--- src/rtl/rns_forward_converter.sv ---
// rns_forward_converter: iterative binary-to-RNS converter for moduli {2^n-1, 2^n+1, 2^2n+1, 2^(2n+p)}
module rns_forward_converter #(
    parameter int n = 20,
    parameter int p = 7
) (
    input  logic                 clk,
    input  logic                 rst,
    input  logic                 in_valid,
    output logic                 in_ready,
    input  logic [6*n+p-1:0]     X,
    output logic                 out_valid,
    input  logic                 out_ready,
    output logic [n-1:0]         R1,
    output logic [n:0]           R2,
    output logic [2*n:0]         R3,
    output logic [2*n+p-1:0]     R4
);
    localparam int W  = 6*n+p;
    localparam int C  = (W+n-1)/n;
    localparam int CW = $clog2(C);
    localparam logic [n+1:0]   M2 = {1'b0, 1'b1, {(n-1){1'b0}}, 1'b1};
    localparam logic [2*n+1:0] M3 = {1'b0, 1'b1, {(2*n-1){1'b0}}, 1'b1};

    typedef enum logic [1:0] {IDLE, FOLD, OUT} state_t;

    state_t             state_q, state_d;
    logic [CW-1:0]      cnt_q, cnt_d;
    logic [C*n-1:0]     xs_q, xs_d;
    logic [n-1:0]       a1_q, a1_d, r1_q, r1_d;
    logic [n:0]         a2_q, a2_d, r2_q, r2_d;
    logic [2*n:0]       a3_q, a3_d, r3_q, r3_d;
    logic [2*n+p-1:0]   r4_q, r4_d;
    logic               out_valid_q, out_valid_d;
    logic [n-1:0]       chunk, t1, f1;
    logic [n:0]         s1;
    logic [n+1:0]       s2, f2;
    logic [2*n-1:0]     w3;
    logic [2*n+1:0]     s3, f3;

    assign in_ready  = state_q == IDLE;
    assign out_valid = out_valid_q;
    assign R1 = r1_q;
    assign R2 = r2_q;
    assign R3 = r3_q;
    assign R4 = r4_q;

    // Fold the low chunk into each accumulator with its weight 2^(n*cnt) mod m_i, keeping results canonical
    always_comb begin
        chunk = xs_q[n-1:0];
        s1 = {1'b0, a1_q} + {1'b0, chunk};
        t1 = s1[n-1:0] + {{(n-1){1'b0}}, s1[n]};
        f1 = &t1 ? '0 : t1;
        s2 = {1'b0, a2_q} + (cnt_q[0] ? M2 - {2'b0, chunk} : {2'b0, chunk});
        f2 = s2 >= M2 ? s2 - M2 : s2;
        w3 = cnt_q[0] ? {chunk, {n{1'b0}}} : {{n{1'b0}}, chunk};
        s3 = {1'b0, a3_q} + (cnt_q[1] ? M3 - {2'b0, w3} : {2'b0, w3});
        f3 = s3 >= M3 ? s3 - M3 : s3;
    end

    // Next state: accept in IDLE, fold one chunk per cycle, then register and hold results in OUT
    always_comb begin
        state_d     = state_q;
        cnt_d       = cnt_q;
        xs_d        = xs_q;
        a1_d        = a1_q;
        a2_d        = a2_q;
        a3_d        = a3_q;
        r1_d        = r1_q;
        r2_d        = r2_q;
        r3_d        = r3_q;
        r4_d        = r4_q;
        out_valid_d = out_valid_q;
        if (state_q == IDLE && in_valid) begin
            state_d      = FOLD;
            cnt_d        = '0;
            xs_d         = '0;
            xs_d[W-1:0]  = X;
            a1_d         = '0;
            a2_d         = '0;
            a3_d         = '0;
            r4_d         = X[2*n+p-1:0];
        end else if (state_q == FOLD) begin
            xs_d  = xs_q >> n;
            a1_d  = f1;
            a2_d  = f2[n:0];
            a3_d  = f3[2*n:0];
            cnt_d = cnt_q + CW'(1);
            if (cnt_q == CW'(C-1)) state_d = OUT;
        end else if (state_q == OUT) begin
            if (!out_valid_q) begin
                out_valid_d = 1'b1;
                r1_d        = a1_q;
                r2_d        = a2_q;
                r3_d        = a3_q;
            end else if (out_ready) begin
                out_valid_d = 1'b0;
                state_d     = IDLE;
            end
        end
    end

    // State registers with synchronous reset
    always_ff @(posedge clk) begin
        if (rst) begin
            state_q     <= IDLE;
            cnt_q       <= '0;
            xs_q        <= '0;
            a1_q        <= '0;
            a2_q        <= '0;
            a3_q        <= '0;
            r1_q        <= '0;
            r2_q        <= '0;
            r3_q        <= '0;
            r4_q        <= '0;
            out_valid_q <= 1'b0;
        end else begin
            state_q     <= state_d;
            cnt_q       <= cnt_d;
            xs_q        <= xs_d;
            a1_q        <= a1_d;
            a2_q        <= a2_d;
            a3_q        <= a3_d;
            r1_q        <= r1_d;
            r2_q        <= r2_d;
            r3_q        <= r3_d;
            r4_q        <= r4_d;
            out_valid_q <= out_valid_d;
        end
    end
endmodule

--- config.mk ---
export PLATFORM = asap7
export DESIGN_NAME = rns_forward_converter
export DESIGN_NICKNAME = d
export VERILOG_FILES = /design/src/rtl/rns_forward_converter.sv
export SDC_FILE = /design/constraint.sdc
export NUM_CORES = 1
export LEC_CHECK = 0
export ABC_AREA = 0
export BUFFER_PORTS_ARGS = -buffer_cell BUFx4_ASAP7_75t_R
export CELL_PAD_IN_SITES_DETAIL_PLACEMENT = 1
export CELL_PAD_IN_SITES_GLOBAL_PLACEMENT = 1
export CORE_MARGIN = 1.5
export CORE_UTILIZATION = 53
export CORNER = WC
export CTS_BUF_LIST = BUFx4_ASAP7_75t_R
export CTS_CLUSTER_DIAMETER = 40
export CTS_CLUSTER_SIZE = 12
export DETAILED_ROUTE_END_ITERATION = 10
export PLACE_DENSITY_LB_ADDON = 0.1
export SETUP_SLACK_MARGIN = 5.0
export SLEW_MARGIN = 20
export SYNTH_ARGS = -nofsm -noshare
export SYNTH_HDL_FRONTEND = slang
export SYNTH_SLANG_ARGS = --single-unit
--- constraint.sdc ---
# times in ps, capacitances in fF
create_clock -name clk -period 2220 [get_ports clk]
set_input_delay 222 -clock clk [delete_from_list [all_inputs] [get_ports clk]]
set_output_delay 222 -clock clk [all_outputs]
set_load 0.5 [all_outputs]
==> metrics.md, run 1 <==
| Metric | Value |
|---|---|
| Max-cap violations | 0 |
| Most used DFF post-synth | DFFHQNx1 |
| M2 WL | 3780 microns |
| Grt total ovfl | 0 |
| Slowest library cell on the worst path | DFFHQNx3 |
| Post-route ant nets | 0 |
| DR WL M4 | 1200 microns |
| Clk sink count | 344 |
| Setup bufs post-CTS | 0 |
| Initial Utilization | 53.3% |
| Worst setup margin | 681 ps |
| CP dominant cell by count | OR5x1 |
| IO Port Bufs | 261 |
| Slew @ Worst Pin | 254 ps |
| WP buf/inv | 2 |
| Hold slack | 93.6 ps |
| # diodes | 0 |
| Rel. slew slack | 20.5% |
| CP max stage delay | 187 ps |
| DRC | 0 |
| H-tree depth | 2 |
| Mapped Nets | 3,298 |
| Worst VDD drop | 0.487 mV |
| # resized after CTS | 0 |
| Setup violators final | 0 |
| Detailed Route WL | 10,500 microns |
| Hold Path Class | flop to flop |
| Final Cycle Share | 69.3% |
| Pwr/cell area | 892 nW/um^2 |
| Area Overhead vs Synth | 5.29% |
| Final nets | 3,322 |
| Total CTS buffers | 34 |
| TNS Setup | 0 ps |
| Gr usage total | 13.5% |
| Setup CP Type | flop to flop |
| CTS tree | done |
| WL/cell | 3.05 microns |
| Post-synth ARST share | 0% |
| Hold Vio Cnt, Final | 0 |
| DR vias/cell | 8.52 |
| CP max FO | 38 |
| Layout cell share with drive strength beyond 1 | 40.8% |
| Die area | 892 sq um |
| CP delay by family, top | simple AND/OR/NAND/NOR gates |
| Leakage | 5480 nW |
| Clock latency on the worst-skew pair | 155 ps |
| Seq/Total Area, Yosys | 26.2% |
| Synthesized area | 382 sq um |
| Outcome | finished clean |
| Clock Tree Root | BUFx4 |
| Post-Syn Instances | 3,160 |
| Most frequent cells in the layout | DFFHQNx1 (341), INVx1 (324), BUFx4 (307) |
| Total number of vias | 29,400 |
| Finished Core Util | 56.1% |
| CP Cell Sequence | AND2x2 -> XNOR2x2 -> AND2x2 -> FAx1 -> FAx1 -> INVx1 -> OR4x1 -> AO21x1 -> AND3x1 -> OR5x1 -> AO211x2 -> OR5x1 -> OR4x1 -> OR5x1 -> OR5x1 -> OR5x1 -> OR5x1 -> BUFx2 -> AND5x1 -> XNOR2x2 -> AO22x1 |
| Filler cells | 5,211 |
| Initial DRC count | 785 |
| FF-to-FF setup slack | 681 ps |
| WP data arrival | 1662 ps |
| Longest Clk Path Bufs | 3 |
| I/O Pins | 262 |
| Worst Setup End Kind | flop |
| Syn Area/Cell | 0.121 sq um |
| DIE WIDTH | 29.9 microns |
| Seq cells post-synth | 344 |
| Pre-CTS setup slack | 711 ps |
| Worst Path Required | 2344 ps |
| RSZ-0062 raised after global routing | no |
| Post-detail-place hpwl | 8040 microns |
| Clock-pin slew on the worst setup and hold paths | 38 ps |
| Critical Path Source Type | flop |
| M3 routed WL | 5180 microns |
| Vias in the first global route | 27,300 |
| Pins Over Slew Limit | 0 |
| Synth unique cells | 50 |
| Drt pass-1 iters | 4 |
| Worst Skew | 15.5 ps |
| Period minus WS final | 1539 ps |
| Area of the core | 717 sq um |
| First-pass GRT wire length | 15,500 microns |
| Final GP Congestion | 0.621 |
| F_max | 650 MHz |
| Pin count of the biggest net entering global routing | 98 |
| Yosys warning total | 1 |
| Row cnt | 99 |
| CTS hold repair buffers | 0 |
| Most common cell after layout, fill and taps aside | DFFHQNx1 |
| Die Y | 29.9 microns |
logic make-up after synthesis:
| kind of cell | count (synthesis) | share of synthesized area (%) |
|---|---|---|
| adders and majority gates | 62 | 2.26 |
| xor gates and xnor gates | 219 | 9.24 |
| AOI/OAI and AO/OA | 865 | 27.0 |
| and+or+nand+nor | 1023 | 25.3 |
| DFF | 344 | 26.2 |
| buffers and inverters | 647 | 10.0 |
path summary, 6_finish.rpt:
path	startpoint	cells past startpoint	to
hold / removal	out_valid	1	out_valid
setup / recovery	cnt_q[0]	21	a3_q[33]
hold reg to reg	out_valid	1	out_valid
setup reg to reg	cnt_q[0]	21	a3_q[33]
cell type report:
type | instances | area (sq um) | share of cell area (%)
clock buffer | 47 | 4.80 | 1.19
clock inverter | 3 | 0.219 | 0.0543
inverter | 328 | 14.4 | 3.59
multi-input combinational | 2169 | 244 | 60.5
sequential | 344 | 100 | 24.9
tap | 248 | 7.23 | 1.80
timing repair buffer | 307 | 31.8 | 7.91
layer usage:
layer | track usage (%) | share of wire, % | vias up
M1 | - | - | 10900
M3 | 28.5 | 49 | 1765
M4 | 4.70 | 11 | 270
M5 | 3.00 | 3.4 | 4
M6 | 0.0340 | 0.038 | 0
M7 | 0 | 0 | -
M2 | 29.6 | 36 | 16400
per-stage QoR:
step                      total power, mW  instance area [sq um]  instances
after floorplan                     0.266                    382       3160
after global placement              0.283                    395       3385
after detailed placement            0.285                    395       3385
after CTS                           0.358                    400       3435
after global routing                0.369                    403       3446
final                               0.359                    403       3446
worst reg2reg max path, stage by stage (launching register included):
cell and delay (ps):
DFFHQNx3 187, AND2x2 81, XNOR2x2 47, AND2x2 34
FAx1 43, FAx1 62, INVx1 33, OR4x1 60
AO21x1 60, AND3x1 41, OR5x1 81, AO211x2 48
OR5x1 77, OR4x1 71, OR5x1 83, OR5x1 84
OR5x1 67, OR5x1 126, BUFx2 90, AND5x1 62
XNOR2x2 43, AO22x1 31
registers in the layout, summed over array words and instances, names as in the netlist:
| register | cells |
|---|---|
| R1 | 20 |
| R2 | 21 |
| R3 | 41 |
| R4 | 47 |
| a1_q | 20 |
| a2_q | 21 |
| a3_q | 41 |
| cnt_q | 3 |
| out_valid | 1 |
| state_q | 2 |
| xs_q | 127 |
synth_stat cells (61+ instances only):
| library cell | instances | area [sq um] |
|---|---|---|
| AND2x2 | 122 | 10.7 |
| AND3x1 | 98 | 8.57 |
| AND4x1 | 66 | 6.74 |
| AO21x1 | 133 | 11.6 |
| AO32x1 | 71 | 8.28 |
| AOI21x1 | 61 | 7.12 |
| BUFx2 | 300 | 21.9 |
| DFFHQNx1 | 344 | 100 |
| INVx1 | 326 | 14.3 |
| NAND2x1 | 216 | 18.9 |
| NOR2x1 | 177 | 15.5 |
| OA211x2 | 153 | 17.8 |
| OA21x2 | 239 | 24.4 |
| OR2x2 | 90 | 7.87 |
| OR3x1 | 104 | 9.10 |
| XNOR2x2 | 155 | 24.9 |
report_power, final:
part,switching (mW),total (mW),internal (mW)
sequential,0.00719,0.161,0.153
combinational,0.0615,0.121,0.0548
clock,0.0476,0.0778,0.0301
total,0.116,0.359,0.237
(Power assumes the default switching activity.)
==> run 2, diff against run 1 <==
--- a/config.mk
+++ b/config.mk
@@ -5,12 +5,12 @@
 export SDC_FILE = /design/constraint.sdc
 export NUM_CORES = 1
 export LEC_CHECK = 0
-export ABC_AREA = 0
+export ABC_AREA = 1
 export BUFFER_PORTS_ARGS = -buffer_cell BUFx4_ASAP7_75t_R
 export CELL_PAD_IN_SITES_DETAIL_PLACEMENT = 1
 export CELL_PAD_IN_SITES_GLOBAL_PLACEMENT = 1
 export CORE_MARGIN = 1.5
-export CORE_UTILIZATION = 53
+export CORE_UTILIZATION = 43
 export CORNER = WC
 export CTS_BUF_LIST = BUFx4_ASAP7_75t_R
 export CTS_CLUSTER_DIAMETER = 40
==> constraint.sdc (replaced) <==
# times in ps, capacitances in fF
create_clock -name clk -period 1405 [get_ports clk]
set_input_delay 140.5 -clock clk [delete_from_list [all_inputs] [get_ports clk]]
set_output_delay 140.5 -clock clk [all_outputs]
set_load 0.5 [all_outputs]
==> run 2 against run 1 <==
Worst setup slack got worse by 570 ps. Core utilization fell by 10 points. Sequential power rose by 53%. Final cell count rose by 12%. Worst hold slack got worse by 42 ps. Combinational power rose by 40%. Register-to-register slack got worse by 570 ps. Die area rose by 23%. First-iteration DRC count fell by 23%. Sequential cell count did not move. Clock-buffer cell count fell by 7. Largest power group unchanged.
==> metrics.md, run 2 <==
| Metric | Value |
|---|---|
| Initial DRC count | 608 (was 785) |
| F_max | 772 MHz (was 650 MHz) |
| Worst-case reg-to-reg path depth | 25 (was 21) |
| XOR/XNOR Fraction of Synth Area | 5.80% (was 9.24%) |
| Clock latency on the worst-skew pair | 156 ps (was 155 ps) |
| Pins Over Slew Limit | 0 (unchanged) |
| Worst Path Required | 1528 ps (was 2344 ps) |
| Setup bufs post-CTS | 0 (unchanged) |
| Final GP Congestion | 0.617 (was 0.621) |
| I/O Pins | 262 (unchanged) |
| Final nets | 3,719 (was 3,322) |
| # diodes | 0 (unchanged) |
| CP dominant cell by count | NOR2x1 (was OR5x1) |
| Max reg flops | 127 (unchanged) |
| First-pass GRT wire length | 15,800 microns (was 15,500 microns) |
| Most common cell after layout, fill and taps aside | INVx1 (was DFFHQNx1) |
| # resized after CTS | 0 (unchanged) |
| Most common library cells after synthesis | INVx1 (593), NAND2x1 (373), DFFHQNx1 (344) (was DFFHQNx1 (344), INVx1 (326), BUFx2 (300)) |
| Mapped Nets | 3,653 (was 3,298) |
| WP data arrival | 1418 ps (was 1662 ps) |
| CP delay by family, top | simple AND/OR/NAND/NOR gates (unchanged) |
| Post-route ant nets | 0 (unchanged) |
| Vias in the first global route | 27,600 (was 27,300) |
| Reg with most FFs | xs_q (unchanged) |
| Layout cell share with drive strength beyond 1 | 24.5% (was 40.8%) |
| Total number of vias | 29,100 (was 29,400) |
| H-tree depth | 2 (unchanged) |
| Setup CP Type | flop to flop (unchanged) |
| Post-detail-place hpwl | 8460 microns (was 8040 microns) |
| Yosys warning total | 1 (unchanged) |
| DRC | 0 (unchanged) |
| Hold Vio Cnt, Final | 0 (unchanged) |
| Compound-Gate Fraction of Synth Area | 28.8% (was 27.0%) |
| CP max stage delay | 121 ps (was 187 ps) |
| Setup violators final | 0 (unchanged) |
| Gr usage total | 11.3% (was 13.5%) |
| Final Cycle Share | 92.2% (was 69.3%) |
| Dominant cell by count in the synthesized netlist | INVx1 (was DFFHQNx1) |
| Outcome | finished clean (unchanged) |
| DIE WIDTH | 33.1 microns (was 29.9 microns) |
| Clock-pin slew on the worst setup and hold paths | 44 ps (was 38 ps) |
| WL/cell | 2.74 microns (was 3.05 microns) |
| Longest Clk Path Bufs | 3 (unchanged) |
| Rel. slew slack | 24.1% (was 20.5%) |
| TNS Setup | 0 ps (unchanged) |
| Synth unique cells | 39 (was 50) |
| Worst VDD drop | 0.673 mV (was 0.487 mV) |
| Drt pass-1 iters | 4 (unchanged) |
| Seq cells post-synth | 344 (unchanged) |
| Post-synth ARST share | 0% (unchanged) |
| Max-cap violations | 0 (unchanged) |
| Hold Path Class | primary input to flop (was flop to flop) |
| RSZ-0062 raised after global routing | no (unchanged) |
| Initial Utilization | 43.3% (was 53.3%) |
| Top cell type by total area after synthesis | DFFHQNx1 (unchanged) |
| Row cnt | 111 (was 99) |
| Synth area leaders | DFFHQNx1 (26%), NAND2x1 (8.4%), AOI21x1 (8.1%) (was DFFHQNx1 (26%), XNOR2x2 (6.5%), OA21x2 (6.4%)) |
| Stages on worst setup path | 25 (was 21) |
| Largest family of logic cells by synthesized area | compound AO/OA/AOI/OAI gates (unchanged) |
| Area share of fa/ha/maj cells after synthesis | 0.703% (was 2.26%) |
| Pin count of the biggest net entering global routing | 107 (was 98) |
| Syn Area/Cell | 0.111 sq um (was 0.121 sq um) |
| Area Overhead vs Synth | 6.35% (was 5.29%) |
| Critical Path Source Type | flop (unchanged) |
| Worst Skew | 13.0 ps (was 15.5 ps) |
| Slew @ Worst Pin | 243 ps (was 254 ps) |
| DR vias/cell | 7.54 (was 8.52) |
| WP buf/inv | 4 (was 2) |
| Post-synth top area share | 25.7% (was 26.2%) |
| Hold Crit Depth | 3 (was 1) |
| Grt total ovfl | 0 (unchanged) |
| CTS hold repair buffers | 0 (unchanged) |
| Die area | 1100 sq um (was 892 sq um) |
| Pwr/cell area | 1290 nW/um^2 (was 892 nW/um^2) |
| Most frequent cells in the layout | INVx1 (589), NAND2x1 (373), DFFHQNx1 (342) (was DFFHQNx1 (341), INVx1 (324), BUFx4 (307)) |
| Clk sink count | 344 (unchanged) |
| Post-Syn Instances | 3,515 (was 3,160) |
| Detailed Route WL | 10,600 microns (was 10,500 microns) |
| Clock Tree Root | BUFx4 (unchanged) |
| Die Y | 33.1 microns (was 29.9 microns) |
| Synthesized area | 390 sq um (was 382 sq um) |
| Worst Setup End Kind | flop (unchanged) |
| Seq/Total Area, Yosys | 25.7% (was 26.2%) |
| Hold slack | 51.1 ps (was 93.6 ps) |
| IO Port Bufs | 261 (unchanged) |
| Area of the core | 901 sq um (was 717 sq um) |
| Most used DFF post-synth | DFFHQNx1 (unchanged) |
| CP max FO | 47 (was 38) |
| Period minus WS final | 1295 ps (was 1539 ps) |
| Leakage | 5460 nW (was 5480 nW) |
| Slowest library cell on the worst path | DFFHQNx3 (unchanged) |
| Total CTS buffers | 34 (unchanged) |
| Post-synthesis simple-gate area fraction | 26.7% (was 25.3%) |
| CTS tree | done (unchanged) |
| Overall power | 533 uW (was 359 uW) |
==> run 2: area by class of cell <==
type,count,area [sq um]
tap,278,8.11
clock buffer,40,4.08
multi-input combinational,2286,242
inverter,596,26.3
fill,6194,487
clock inverter,4,0.321
sequential,344,100
timing repair buffer,319,33.9
==> run 2: worst reg2reg max path: cells and delay by family (launching register included) <==
| kind | cells | stage delay, ps |
|---|---|---|
| AO/OA/AOI/OAI | 6 | 314 |
| XOR/XNOR | 1 | 51 |
| flip-flops | 1 | 121 |
| AND/OR/NAND/NOR | 14 | 523 |
| buffers and inverters | 4 | 254 |
==> run 2: metal layers <==
layer | wire (microns) | GRT usage (%) | share of wire, %
M7 | 0 | 0 | 0
M5 | 363 | 2.58 | 3.4
M3 | 5080 | 22.9 | 48
M4 | 885 | 3.43 | 8.3
M6 | 0 | 0 | 0
M2 | 4280 | 26.0 | 40
==> run 2: power by group <==
group          leakage [nW]  internal, mW  switching [mW]
Clock                  71.0        0.0410          0.0755
Sequential              902         0.240         0.00605
Combinational          4490        0.0710          0.0945
Total                  5460         0.352           0.176
==> run 2: logic make-up after synthesis <==
kind of cell / after synthesis
adders and majority gates: 17
xor gates and xnor gates: 141
AOI/OAI and AO/OA: 1027
DFF: 344
and+or+nand+nor: 1101
buffers and inverters: 885
==> run 2: final timing paths <==
| path | slack, ps | endpoint | startpoint |
|---|---|---|---|
| worst max-delay path | 110 | a3_q[36] | cnt_q[0] |
| worst min-delay path | 51 | R4[35] | X[35] |
| worst max register to register | 110 | a3_q[36] | cnt_q[0] |
| worst min register to register | 91 | xs_q[0] | xs_q[20] |
==> run 2: metrics by stage <==
stage,instance area (sq um),std cells,setup WS [ps],util [%]
floorplan,390,3515,309,-
global placement,407,3812,164,45.2
detailed placement,408,3814,133,45.2
CTS,412,3858,116,45.7
global route,415,3867,59.3,46.0
finish,415,3867,110,46.0
==> run 3, diff against run 2 <==
--- a/config.mk
+++ b/config.mk
@@ -16,7 +16,7 @@
 export CTS_CLUSTER_DIAMETER = 40
 export CTS_CLUSTER_SIZE = 12
 export DETAILED_ROUTE_END_ITERATION = 10
-export PLACE_DENSITY_LB_ADDON = 0.1
+export PLACE_DENSITY = 0.77
 export SETUP_SLACK_MARGIN = 5.0
 export SLEW_MARGIN = 20
 export SYNTH_ARGS = -nofsm -noshare
==> run 3 against run 2 <==
Design area increased by 0.19%. Combinational power about the same. Largest power group unchanged. Clock-buffer cell count up 9. Worst hold slack worse by 6.4 ps.
==> metrics.md, run 3 (synthesis results as in run 2) <==
| Metric | Value |
|---|---|
| Outcome | finished clean (unchanged) |
| WL/cell | 2.57 microns (was 2.74 microns) |
| Total number of vias | 28,800 (was 29,100) |
| Final GP Congestion | 0.602 (was 0.617) |
| CP max FO | 24 (was 47) |
| Vias in the first global route | 26,400 (was 27,600) |
| Max-cap violations | 0 (unchanged) |
| First-pass GRT wire length | 15,000 microns (was 15,800 microns) |
| Most frequent cells in the layout | INVx1 (589), NAND2x1 (373), DFFHQNx1 (342) (unchanged) |
| WP data arrival | 1419 ps (was 1418 ps) |
| Setup bufs post-CTS | 0 (unchanged) |
| Hold Crit Endpoint | R4[30] (was R4[35]) |
| Max reg flops | 127 (unchanged) |
| Period minus WS final | 1292 ps (was 1295 ps) |
| CTS tree | done (unchanged) |
| Hold Path Class | primary input to flop (unchanged) |
| Initial DRC count | 475 (was 608) |
| CTS hold repair buffers | 0 (unchanged) |
| RSZ-0062 raised after global routing | no (unchanged) |
| Area Overhead vs Synth | 6.56% (was 6.35%) |
| Worst-case reg-to-reg path depth | 25 (unchanged) |
| Drt pass-1 iters | 4 (unchanged) |
| # resized after CTS | 0 (unchanged) |
| Clock Tree Root | BUFx4 (unchanged) |
| Slew @ Worst Pin | 252 ps (was 243 ps) |
| DRC | 0 (unchanged) |
| Reg2reg end | a3_q[34] (was a3_q[36]) |
| Clock latency on the worst-skew pair | 160 ps (was 156 ps) |
| Grt total ovfl | 0 (unchanged) |
| Final nets | 3,724 (was 3,719) |
| Hold path start | X[30] (was X[35]) |
| Most common cell after layout, fill and taps aside | INVx1 (unchanged) |
| Reg with most FFs | xs_q (unchanged) |
| # diodes | 0 (unchanged) |
| Clock-pin slew on the worst setup and hold paths | 40 ps (was 44 ps) |
| Pin count of the biggest net entering global routing | 123 (was 107) |
| Critical Path Source Type | flop (unchanged) |
| Die area | 1100 sq um (unchanged) |
| Total CTS buffers | 34 (unchanged) |
| DR vias/cell | 7.42 (was 7.54) |
| Pins Over Slew Limit | 0 (unchanged) |
| Worst Setup End Kind | flop (unchanged) |
| Hold slack | 44.7 ps (was 51.1 ps) |
| H-tree depth | 2 (unchanged) |
| Initial Utilization | 43.3% (unchanged) |
| Layout cell share with drive strength beyond 1 | 24.8% (was 24.5%) |
| Post-route ant nets | 0 (unchanged) |
| Filler cells | 6,316 (was 6,194) |
| Leakage | 5470 nW (was 5460 nW) |
| Row cnt | 111 (unchanged) |
| Worst Skew | 17.7 ps (was 13.0 ps) |
| FF-to-FF setup slack | 113 ps (was 110 ps) |
| I/O Pins | 262 (unchanged) |
| Rel. slew slack | 21.3% (was 24.1%) |
| Hold Vio Cnt, Final | 0 (unchanged) |
| Reg-to-Reg Start | cnt_q[0] (unchanged) |
| Pwr/cell area | 1300 nW/um^2 (was 1290 nW/um^2) |
| Final Cycle Share | 91.9% (was 92.2%) |
| Longest Clk Path Bufs | 3 (unchanged) |
| Setup CP Type | flop to flop (unchanged) |
| Die Y | 33.1 microns (unchanged) |
| Area of the core | 901 sq um (unchanged) |
| Gr usage total | 10.7% (was 11.3%) |
| Worst Path Required | 1532 ps (was 1528 ps) |
| TNS Setup | 0 ps (unchanged) |
| Detailed Route WL | 9960 microns (was 10,600 microns) |
| Hold Crit Depth | 3 (unchanged) |
| Worst VDD drop | 0.503 mV (was 0.673 mV) |
| Setup violators final | 0 (unchanged) |
| Clk sink count | 344 (unchanged) |
| IO Port Bufs | 261 (unchanged) |
| F_max | 774 MHz (was 772 MHz) |
| Post-detail-place hpwl | 7880 microns (was 8460 microns) |
| DIE WIDTH | 33.1 microns (unchanged) |
[run 3: cell count changes in the layout (fill, tap and decap cells not counted), sizes merged]
| cell | before | now |
|---|---|---|
| BUF | 359 | 373 |
[run 3: critical path, stage by stage (launching register included)]
cell	delay (ps)
DFFHQNx3	144
INVx3	31
BUFx2	110
NOR2x1	74
OR3x1	58
AOI21x1	74
NAND2x1	40
INVx1	34
AOI21x1	20
OAI21x1	46
NAND2x1	42
NOR2x1	36
NAND2x1	28
NOR2x1	22
NOR2x1	29
NAND2x1	28
XOR2x2	50
NOR2x1	41
NAND2x2	30
NOR2x1	30
NAND3x1	27
AOI21x1	92
BUFx2	84
AND2x2	42
OAI21x1	16
AOI21x1	23
[run 3: power breakdown]
group          switching, mW  internal (mW)  leakage (nW)
logic                 0.0926         0.0704          4480
registers            0.00597          0.240           902
clock network         0.0769         0.0500          87.2
total                  0.175          0.360          5470
[run 3: through the flow]
| step | setup slack [ps] | cells | power, mW | utilization (%) | instance area, sq um |
|---|---|---|---|---|---|
| final | 113 | 3881 | 0.541 | 46.1 | 416 |
| after global routing | 53.8 | 3881 | 0.560 | 46.1 | 416 |
| after CTS | 113 | 3874 | 0.542 | 45.9 | 414 |
| after detailed placement | 127 | 3821 | 0.422 | 45.3 | 408 |
| after global placement | 148 | 3821 | 0.420 | 45.3 | 408 |
| after floorplan | 309 | 3515 | 0.394 | - | 390 |
[run 3: worst max-delay path by stage]
stage / start / endpoint / depth (start not counted)
global route: cnt_q[0] / a3_q[34] / 25
CTS: cnt_q[0] / a3_q[34] / 25
floorplan: cnt_q[0] / a3_q[18] / 27
global placement: cnt_q[0] / a3_q[37] / 25
detailed placement: cnt_q[0] / a3_q[34] / 25
finish: cnt_q[0] / a3_q[34] / 25
[run 3: metal layers]
layer | track usage (%) | routed length (microns)
M2 | 25.0 | 4050
M4 | 3.93 | 974
M5 | 1.71 | 229
M3 | 21.2 | 4710
M6 | 0 | 0
M7 | 0 | 0
[run 3: area by class of cell]
cell class	instances	area, sq um	share of cell area, %
clock buffers	49	5.00	1.20
clock inverters	4	0.379	0.0912
inverters	596	26.3	6.32
multi-input cells	2286	242	58.2
flip-flops and latches	344	100	24.1
well taps	278	8.11	1.95
repair buffers	324	33.7	8.10
